## src/rtl/uart_pkg.sv

```systemverilog
// -----------------------------------------------------------------------------
// uart_pkg
// Shared definitions for the UART receive path: the receiver state encoding,
// the frame data width and the default baud divisor.
// -----------------------------------------------------------------------------
package uart_pkg;

  localparam int UART_DATA_BITS = 8;
  localparam int UART_KBAUD_DEF = 10416;

  typedef enum logic [1:0] {
    S_IDLE  = 2'd0,
    S_START = 2'd1,
    S_DATA  = 2'd2,
    S_STOP  = 2'd3
  } rx_state_t;

endpackage : uart_pkg

```

## src/rtl/uart_sync.sv

```systemverilog
// -----------------------------------------------------------------------------
// uart_sync
// Brings the asynchronous serial line into the clk domain and detects its
// falling edge.
//   clk     : system clock
//   rst_n   : asynchronous active-low reset (all flops reset to 1 = idle line)
//   data_i  : raw serial line, asynchronous to clk
//   line_o  : synchronised line level
//   fall_o  : high for one cycle when line_o goes from 1 to 0
// -----------------------------------------------------------------------------
module uart_sync (
  input  logic clk,
  input  logic rst_n,
  input  logic data_i,
  output logic line_o,
  output logic fall_o
);

  logic meta_q;   // first stage, may go metastable
  logic line_q;   // second stage, safe to use
  logic prev_q;   // previous value of line_q

  // Resetting to 1 makes the flops look like an idle line, so releasing reset
  // can never fake a start-bit edge.
  always_ff @(posedge clk or negedge rst_n) begin
    if (!rst_n) begin
      meta_q <= 1'b1;
      line_q <= 1'b1;
      prev_q <= 1'b1;
    end else begin
      // NOTE: non-blocking assignments keep this a true 3-stage shift chain;
      // blocking ones would collapse it into a single flop.
      meta_q <= data_i;
      line_q <= meta_q;
      prev_q <= line_q;
    end
  end

  assign line_o = line_q;
  assign fall_o = prev_q & ~line_q;

endmodule : uart_sync

```

## src/rtl/uart_rx.sv

```systemverilog
// -----------------------------------------------------------------------------
// uart_rx
// 8N1 UART receiver, LSB first, KBAUD clocks per bit. Recovers each byte,
// strobes it out for one cycle and flags frames whose stop bit reads 0.
//   clk           : system clock, single domain
//   rst_n         : asynchronous active-low reset
//   in_DataBit    : serial line (asynchronous, idles high)
//   out_DataByte  : last correctly received byte, held until the next good one
//   out_fValid    : one-cycle pulse when out_DataByte updates
//   out_fFrameErr : set on a 0 stop bit, cleared by the next good frame
//   out_fBusy     : high while a frame is being received
// Build option:
//   UART_RX_MAJORITY_EN : each sample point takes the 2-of-3 majority of the
//                         line at counter = 2, 1, 0 (needs KBAUD >= 8).
//                         Undefined: single sample at counter = 0.
// -----------------------------------------------------------------------------
module uart_rx
  import uart_pkg::*;
#(
  parameter int KBAUD = UART_KBAUD_DEF
) (
  input  logic       clk,
  input  logic       rst_n,
  input  logic       in_DataBit,
  output logic [7:0] out_DataByte,
  output logic       out_fValid,
  output logic       out_fFrameErr,
  output logic       out_fBusy
);

  localparam int CW = $clog2(KBAUD);
  localparam int BW = $clog2(UART_DATA_BITS);
  localparam logic [CW-1:0] HALF      = CW'(KBAUD / 2 - 1);
  localparam logic [CW-1:0] BIT_LAST  = CW'(KBAUD - 1);
  localparam logic [BW-1:0] DATA_LAST = BW'(UART_DATA_BITS - 1);

  if (KBAUD < 4) begin : g_kbaud_chk
    $error("uart_rx: KBAUD must be at least 4");
  end

  // ---------------------------------------------------------------------------
  // Input path
  // ---------------------------------------------------------------------------
  logic line;
  logic fall;
  logic samp;   // value used at a sample point

  uart_sync u_sync (
    .clk    (clk),
    .rst_n  (rst_n),
    .data_i (in_DataBit),
    .line_o (line),
    .fall_o (fall)
  );

`ifdef UART_RX_MAJORITY_EN
  if (KBAUD < 8) begin : g_major_chk
    $error("uart_rx: UART_RX_MAJORITY_EN needs KBAUD of at least 8");
  end

  // Two stored samples plus the current one form the three-sample window:
  // hist_q[1] is the line at counter = 2, hist_q[0] at counter = 1.
  logic [1:0] hist_q;

  always_ff @(posedge clk or negedge rst_n) begin
    if (!rst_n) hist_q <= 2'b11;
    else        hist_q <= {hist_q[0], line};
  end

  assign samp = (hist_q[1] & hist_q[0]) | (hist_q[1] & line) | (hist_q[0] & line);
`else
  assign samp = line;
`endif

  // ---------------------------------------------------------------------------
  // Receive FSM
  // ---------------------------------------------------------------------------
  rx_state_t                 state_q, state_d;
  logic [CW-1:0]             cnt_q, cnt_d;
  logic [BW-1:0]             bitcnt_q, bitcnt_d;
  logic [UART_DATA_BITS-1:0] shreg_q, shreg_d;
  logic [7:0]                data_q, data_d;
  logic                      valid_q, valid_d;
  logic                      ferr_q, ferr_d;

  logic sample_pt;
  assign sample_pt = (cnt_q == '0);

  always_comb begin
    // NOTE: every variable gets a default before the case; a path that forgot
    // to assign one would otherwise infer a latch.
    state_d  = state_q;
    cnt_d    = cnt_q;
    bitcnt_d = bitcnt_q;
    shreg_d  = shreg_q;
    data_d   = data_q;
    valid_d  = 1'b0;
    ferr_d   = ferr_q;

    unique case (state_q)
      S_IDLE: begin
        // Only an edge starts a frame, so a line stuck low stays ignored.
        if (fall) begin
          cnt_d   = HALF;
          state_d = S_START;
        end
      end

      S_START: begin
        if (!sample_pt) begin
          cnt_d = cnt_q - 1'b1;
        end else if (!samp) begin
          cnt_d    = BIT_LAST;
          bitcnt_d = '0;
          state_d  = S_DATA;
        end else begin
          state_d = S_IDLE;   // glitch, not a start bit
        end
      end

      S_DATA: begin
        if (!sample_pt) begin
          cnt_d = cnt_q - 1'b1;
        end else begin
          shreg_d  = {samp, shreg_q[UART_DATA_BITS-1:1]};
          cnt_d    = BIT_LAST;
          bitcnt_d = bitcnt_q + 1'b1;
          if (bitcnt_q == DATA_LAST) state_d = S_STOP;
        end
      end

      S_STOP: begin
        if (!sample_pt) begin
          cnt_d = cnt_q - 1'b1;
        end else begin
          if (samp) begin
            data_d  = shreg_q;
            valid_d = 1'b1;
            ferr_d  = 1'b0;
          end else begin
            ferr_d = 1'b1;
          end
          // Leaving at mid-stop-bit lets an immediately following start bit
          // be caught.
          state_d = S_IDLE;
        end
      end

      default: state_d = S_IDLE;
    endcase
  end

  always_ff @(posedge clk or negedge rst_n) begin
    if (!rst_n) begin
      state_q  <= S_IDLE;
      cnt_q    <= '0;
      bitcnt_q <= '0;
      // NOTE: the shift register is reset as well; it is a handful of flops,
      // not a memory array, and a known value keeps simulation X-free.
      shreg_q  <= '0;
      data_q   <= '0;
      valid_q  <= 1'b0;
      ferr_q   <= 1'b0;
    end else begin
      state_q  <= state_d;
      cnt_q    <= cnt_d;
      bitcnt_q <= bitcnt_d;
      shreg_q  <= shreg_d;
      data_q   <= data_d;
      valid_q  <= valid_d;
      ferr_q   <= ferr_d;
    end
  end

  assign out_DataByte  = data_q;
  assign out_fValid    = valid_q;
  assign out_fFrameErr = ferr_q;
  assign out_fBusy     = (state_q != S_IDLE);

endmodule : uart_rx

```

## config.mk

```make
export PLATFORM = ihp-sg13g2
export DESIGN_NAME = uart_rx
export DESIGN_NICKNAME = d
export VERILOG_FILES = /design/src/rtl/uart_pkg.sv /design/src/rtl/uart_sync.sv /design/src/rtl/uart_rx.sv
export SDC_FILE = /design/constraint.sdc
export NUM_CORES = 1
export LEC_CHECK = 0
export BUFFER_PORTS_ARGS = -buffer_cell sg13g2_buf_2
export CORE_ASPECT_RATIO = 1.75
export CORE_MARGIN = 20
export CORE_UTILIZATION = 45
export DETAILED_ROUTE_END_ITERATION = 6
export PLACE_DENSITY = 0.76
export SYNTH_ARGS = -nofsm -noshare
export SYNTH_HDL_FRONTEND = slang
export SYNTH_SLANG_ARGS = --single-unit
export TNS_END_PERCENT = 1
```

## constraint.sdc

```tcl
create_clock -name clk -period 1.5 [get_ports clk]
set_input_delay 0 -clock clk [delete_from_list [all_inputs] [get_ports clk]]
set_output_delay 0 -clock clk [all_outputs]
set_load 0.05 [all_outputs]
```

==> results of run 1 <==
routing by layer:
layer,global-route usage,part of all wire
Metal5,0,0
Metal4,0,0.032
Metal3,0.0662,0.43
Metal2,0.126,0.54
state kept, by name, summed over array words and instances (netlist names):
| signal | cells |
|---|---|
| bitcnt_q | 3 |
| cnt_q | 14 |
| out_DataByte | 8 |
| out_fFrameErr | 1 |
| out_fValid | 1 |
| shreg_q | 8 |
| state_q | 2 |
| u_sync.line_o | 1 |
| u_sync.meta_q | 1 |
| u_sync.prev_q | 1 |
logic make-up after synthesis:
logic type | synth area share
buffers and inverters | 0.0331
AND/OR/NAND/NOR | 0.182
multiplexers | 0.0921
flip-flops | 0.585
AO/OA/AOI/OAI | 0.108
worst paths after layout:
kind / end
worst max-delay path: cnt_q[9]
worst min-delay path: u_sync.line_o
worst max register to register: cnt_q[9]
worst min register to register: u_sync.line_o
max in group asynchronous: shreg_q[3]
min in group asynchronous: cnt_q[12]
what timing repair did:
action	CTS	global route
hold buffers	1	1
setup endpoints to repair	0	4
setup buffers	0	2
hold endpoints to repair	1	1
area by class of cell:
cell class	count	area, sq um
Inverter	7	39.9
Timing Repair Buffer	33	281
Multi-Input combinational cell	117	1280
Clock buffer	9	131
Fill cell	394	3410
Sequential cell	40	1960
cell usage in the layout (no fill, tap or decap), types with 2 or more instances in the layout:
| cell | n |
|---|---|
| nand4_1 | 2 |
| buf_2 | 13 |
| a21oi_1 | 9 |
| inv_1 | 6 |
| and2_1 | 6 |
| nand2b_1 | 3 |
| or2_1 | 3 |
| buf_1 | 18 |
| dlygate4sd3_1 | 2 |
| nand3_1 | 8 |
| dfrbpq_1 | 40 |
| a21o_1 | 2 |
| o21ai_1 | 22 |
| nand2_1 | 10 |
| buf_4 | 9 |
| a221oi_1 | 3 |
| nor3_1 | 3 |
| nor4_2 | 2 |
| nor4_1 | 3 |
| nand3b_1 | 2 |
| or2_2 | 2 |
| nor2_1 | 12 |
| mux2_1 | 17 |
| and4_1 | 2 |
power breakdown:
part / internal, mW / switching (mW)
registers: 1.67 / 0.118
logic: 0.145 / 0.174
clock network: 0.220 / 0.220
stage by stage:
step | instance area (sq um) | util
finish | 3690 | 0.519
global route | 3690 | 0.519
CTS | 3660 | 0.515
detailed placement | 3510 | 0.494
global placement | 3510 | 0.494
floorplan | 3350 | -
==> out/metrics.cfg, run 1 <==
[routing]
drc = 0
num_vias = 1363
wl_per_cell_um = 24.6
wl_metal4_um = 160
drt_iter0_drc = 62
drt.antenna.violating_nets = 0
first_pass_iters = 4
wl_metal3_mm = 2.15
drt-total-wl_mm = 5.06
wirelength_metal2_mm = 2.75
routed_via_density = 6.62

[logic_synthesis]
synth.area.top_cells = dfrbpq_1 (59%), mux2_1 (9.2%), o21ai_1 (6.0%)
ys_warn_count = 1
ys.flop_type = dfrbpq_1
ys_ff_latch = 40
netlist_area_sq_um = 3350
synth_top_area_frac = 0.585
synth.most_common_cell = dfrbpq_1
syn-num-nets = 173
synth_top_cells_by_count = dfrbpq_1 (40), o21ai_1 (22), mux2_1 (17)
ys_types = 29
synth.avg_cell_area_sq_um = 19.7
ys_seq_area_frac = 0.585
syn_inst = 170
synth_top_area_cell = dfrbpq_1

[floorplan]
io_pins = 14
die_w_um = 105
core_sq_um = 7100
die_h_um = 154
start_util = 0.471
rows = 29
taps = 0
die_area_sq_um = 16200

[critical_path]
worst_path_dominant_cell_family = simple AND/OR/NAND/NOR gates
worst-path-stages = 7
critPathCaptureType = flop
crit_path_frequent_cell = o21ai_1
worst_setup_path_start_kind = flop
rr_worst_depth = 7
critical_path.slowest_cell = nor4_2
critPathArrivalTime_ns = 1.50
cp.required_ns = 1.59
crit_path_max_incr_delay_ns = 0.24
r2r_setup_slack_ns = 0.09
worstSetupStartpoint = cnt_q[10]
path_cells = nor4_2 -> nand4_1 -> buf_1 -> o21ai_1 -> buf_1 -> o21ai_1 -> o21ai_1
worstSetupPathType = reg2reg
timing.rr.start = cnt_q[10]
cp_max_fo = 8
critPathBufInv = 2

[global_routing]
grt_pass1_vias = 1339
gr-usage-all-layers = 0.0463
grt_max_degree = 9
grt_overflow_total = 0
antenna_found_initial = 0
grt_pass1_wl_mm = 8.02

[timing]
fin_crit_ns = 1.41
drv_fanout = 0
relSlewSlack = 0.886
worst_slack_ns = 0.0867
max_clock_freq_mhz = 708
timing.final.crit_share = 0.942
setup_viol = 0
worstMarginPinSlew_ns = 0.286
finalClockSkew_ns = 0.00619
hold_ws_ns = 0.195
finalHoldViolations = 0
finalMaxSlewViolations = 0
tns_ns = 0

[clocking]
htree_levels = 3
cts_tree = built
path_clk_slew_ns = 0.04
cts_resized = 0
cts_root_buf = buf_4
cts_sinks = 40
insertion_delay_ns = 0.22
cts_made_buffers = 9
cts_max_path_buffers = 2

[placement]
dp.cells = 193
hpwl_mm = 3.86
io_buffers = 13
pre_cts_slack_ns = 0.105
globalplace.congestion = 0.470

[run]
drv_cap = 0

[worst_hold_path]
hold_depth = 0
hold_path.class = reg2reg
worstHoldStart = u_sync.meta_q

[power_and_ir_drop]
power_mw = 2.55
leakagePower_nw = 232
ir_drop_uv = 3050
power.density_nw_per_um2 = 691

[final_layout]
fin_nets = 211
syn2layout_area_growth_pct = 10.2
n_antenna_cell = 0
drive_above_1_share = 0.146
fin_cells = 206

[status]
status = finished, final reports clean

(Power assumes the default switching activity.)
==> inputs of run 2 (changes only) <==
--- a/config.mk
+++ b/config.mk
@@ -6,11 +6,13 @@
 export NUM_CORES = 1
 export LEC_CHECK = 0
 export BUFFER_PORTS_ARGS = -buffer_cell sg13g2_buf_2
+export CELL_PAD_IN_SITES_DETAIL_PLACEMENT = 1
+export CELL_PAD_IN_SITES_GLOBAL_PLACEMENT = 2
 export CORE_ASPECT_RATIO = 1.75
 export CORE_MARGIN = 20
-export CORE_UTILIZATION = 45
+export CORE_UTILIZATION = 42
 export DETAILED_ROUTE_END_ITERATION = 6
-export PLACE_DENSITY = 0.76
+export PLACE_DENSITY = 0.92
 export SYNTH_ARGS = -nofsm -noshare
 export SYNTH_HDL_FRONTEND = slang
 export SYNTH_SLANG_ARGS = --single-unit
==> run 2 against run 1 <==
Compared with the run above:
- register-to-register slack better by 0.03 ns
- worst setup slack improved by 0.029 ns
- via count up 0.59%
- first-iteration DRC count up 13%
- die area increased by 4.8%
- cell area about the same
- critical path type unchanged
- highest routed layer unchanged
- sequential power is essentially flat
- clock skew shrank 0.0019 ns
- wire length grew 19%
==> out/metrics.cfg, run 2 (same netlist as run 1, synthesis figures left out) <==
[placement]
dp.cells = 195  ; +1.0%
globalplace.congestion = 0.470  ; about the same
io_buffers = 13  ; unchanged
hpwl_mm = 4.70  ; +22%

[clocking]
cts_tree = built
cts_sinks = 40  ; unchanged
insertion_delay_ns = 0.23  ; about the same
htree_levels = 3  ; unchanged
cts_root_buf = buf_4
path_clk_slew_ns = 0.04  ; about the same
cts_max_path_buffers = 2  ; unchanged
cts_resized = 0  ; unchanged
cts_made_buffers = 9  ; unchanged

[worst_hold_path]
hold_path.class = in2async

[routing]
routed_via_density = 6.66  ; +0.59%
top_layer_used = Metal4
wirelength_metal2_mm = 3.69  ; +34%
drc = 0  ; unchanged
first_pass_iters = 4  ; unchanged
wl_metal4_um = 138  ; -14%
wl_metal3_mm = 2.17  ; +0.98%
drt_iter0_drc = 70  ; +13%
drt-total-wl_mm = 6.00  ; +19%
wl_per_cell_um = 29.1  ; +19%
drt.antenna.violating_nets = 0  ; unchanged
num_vias = 1371  ; +0.59%

[power_and_ir_drop]
clkPwrFrac = 0.173  ; about the same
power.density_nw_per_um2 = 694  ; +0.51%
pwr-share-comb = 0.130  ; +0.005
leakagePower_nw = 244  ; +5.3%
ir_drop_uv = 4890  ; +60%
power_switching_uw = 527  ; +2.8%
internal_power_mw = 2.03  ; -0.19%
seqPwrFrac = 0.697  ; -0.005
p_sw_frac = 0.206  ; +0.00483

[timing]
fin_crit_ns = 1.38  ; -0.0290 ns
rsz0062_at_grt = no
max_clock_freq_mhz = 722  ; +2.1%
worstMarginPinSlew_ns = 0.298  ; +0.0115 ns
tns_ns = 0  ; unchanged
setup_viol = 0  ; unchanged
finalClockSkew_ns = 0.00431  ; -0.00187 ns
finalMaxSlewViolations = 0  ; unchanged
finalHoldViolations = 0  ; unchanged
drv_fanout = 0  ; unchanged
relSlewSlack = 0.881  ; -0.00458
timing.final.crit_share = 0.923  ; -0.0193

[floorplan]
die_area_sq_um = 17000  ; +4.8%
taps = 0  ; unchanged
start_util = 0.439  ; -0.0320
die_h_um = 158  ; +2.6%
core_sq_um = 7620  ; +7.3%
io_pins = 14  ; unchanged
die_w_um = 107  ; +2.2%
rows = 30  ; +3.4%

[final_layout]
syn2layout_area_growth_pct = 10.1  ; about the same
drive_above_1_share = 0.160  ; +0.0146
layout_commonest_cell = dfrbpq_1
fillers = 509  ; +29%
seq_area_sq_um = 1960  ; unchanged
fin_cells = 206  ; unchanged
largest_register_ffs = 14  ; unchanged
fin_nets = 211  ; unchanged
multi_input_comb_area_sq_um = 1280  ; unchanged
largest-register = cnt_q
final_cell_mix = dfrbpq_1 (40), o21ai_1 (22), mux2_1 (17)
n_antenna_cell = 0  ; unchanged

[global_routing]
antenna_found_initial = 0  ; unchanged
grt_pass1_wl_mm = 9.50  ; +19%
gr-usage-all-layers = 0.0544  ; +0.00814
grt_overflow_total = 0  ; unchanged
grt_pass1_vias = 1456  ; +8.7%
grt_max_degree = 9  ; unchanged

[critical_path]
critPathBufInv = 1  ; -1
worst_path_dominant_cell_family = simple AND/OR/NAND/NOR gates
critPathCaptureType = flop
crit_path_max_incr_delay_ns = 0.29  ; +0.05 ns
worstSetupPathType = reg2reg
worst_setup_path_start_kind = flop
critical_path.slowest_cell = nand4_1
cp_max_fo = 5  ; -3
path_cells = nor4_2 -> buf_1 -> nand4_1 -> nor4_1 -> nor2_1 -> o21ai_1
cp.required_ns = 1.60  ; about the same
critPathArrivalTime_ns = 1.48  ; -0.02 ns

[status]
status = finished, final reports clean

[run]
drv_cap = 0  ; unchanged

==> run 2: path summary, 6_finish.rpt <==
check / start / slack [ns] / endpoint / cells after the start
worst min register to register: u_sync.meta_q / 0.20 / u_sync.line_o / 0
worst max register to register: cnt_q[6] / 0.12 / cnt_q[12] / 6
max in group asynchronous: rst_n / 1.03 / shreg_q[7] / 3
min in group clk: u_sync.meta_q / 0.20 / u_sync.line_o / 0
worst min-delay path: rst_n / 0.02 / cnt_q[13] / 1
worst max-delay path: cnt_q[6] / 0.12 / cnt_q[12] / 6
==> run 2: stage by stage <==
step                total power, mW  area (sq um)  hold slack, ns  setup WS [ns]   util
floorplan                      2.00          3350          0.0508          0.285      -
global placement               2.10          3530           0.111          0.208  0.463
detailed placement             2.13          3530           0.112          0.147  0.463
CTS                            2.57          3680          0.0141          0.129  0.483
global route                   2.67          3690         0.00543         0.0131  0.484
finish                         2.56          3690          0.0155          0.116  0.484
==> run 2: routing by layer <==
metal,up-vias,global-route usage
Metal1,711,-
Metal2,638,0.158
Metal3,22,0.0690
Metal4,0,0.00173
Metal5,-,0
==> run 2: cell type report <==
cell class | count | area share
sequential | 40 | 0.532
timing repair buffer | 33 | 0.0753
inverter | 7 | 0.0108
clock buffer | 9 | 0.0355
multi-input combinational | 117 | 0.347
==> run 2: power by group through the flow <==
stage / clock network (mW) / logic [mW] / registers (mW)
after floorplan: 0 / 0.230 / 1.77
after global placement: 0 / 0.306 / 1.79
after detailed placement: 0 / 0.324 / 1.80
after CTS: 0.456 / 0.329 / 1.78
after global routing: 0.501 / 0.369 / 1.80
final: 0.442 / 0.332 / 1.78
==> run 2: worst register-to-register path, stage by stage, from the launching register on <==
cell and delay [ns]:
dfrbpq_1 0.22, nor4_2 0.20, buf_1 0.15, nand4_1 0.29, nor4_1 0.22, nor2_1 0.08, o21ai_1 0.10
==> run 2: what timing repair did <==
| action | in CTS | in global routing |
|---|---|---|
| endpoints found under the hold margin | 1 | 0 |
| setup endpoints to repair | 0 | 1 |
| setup buffers | 0 | 1 |
| hold buffers | 1 | 0 |
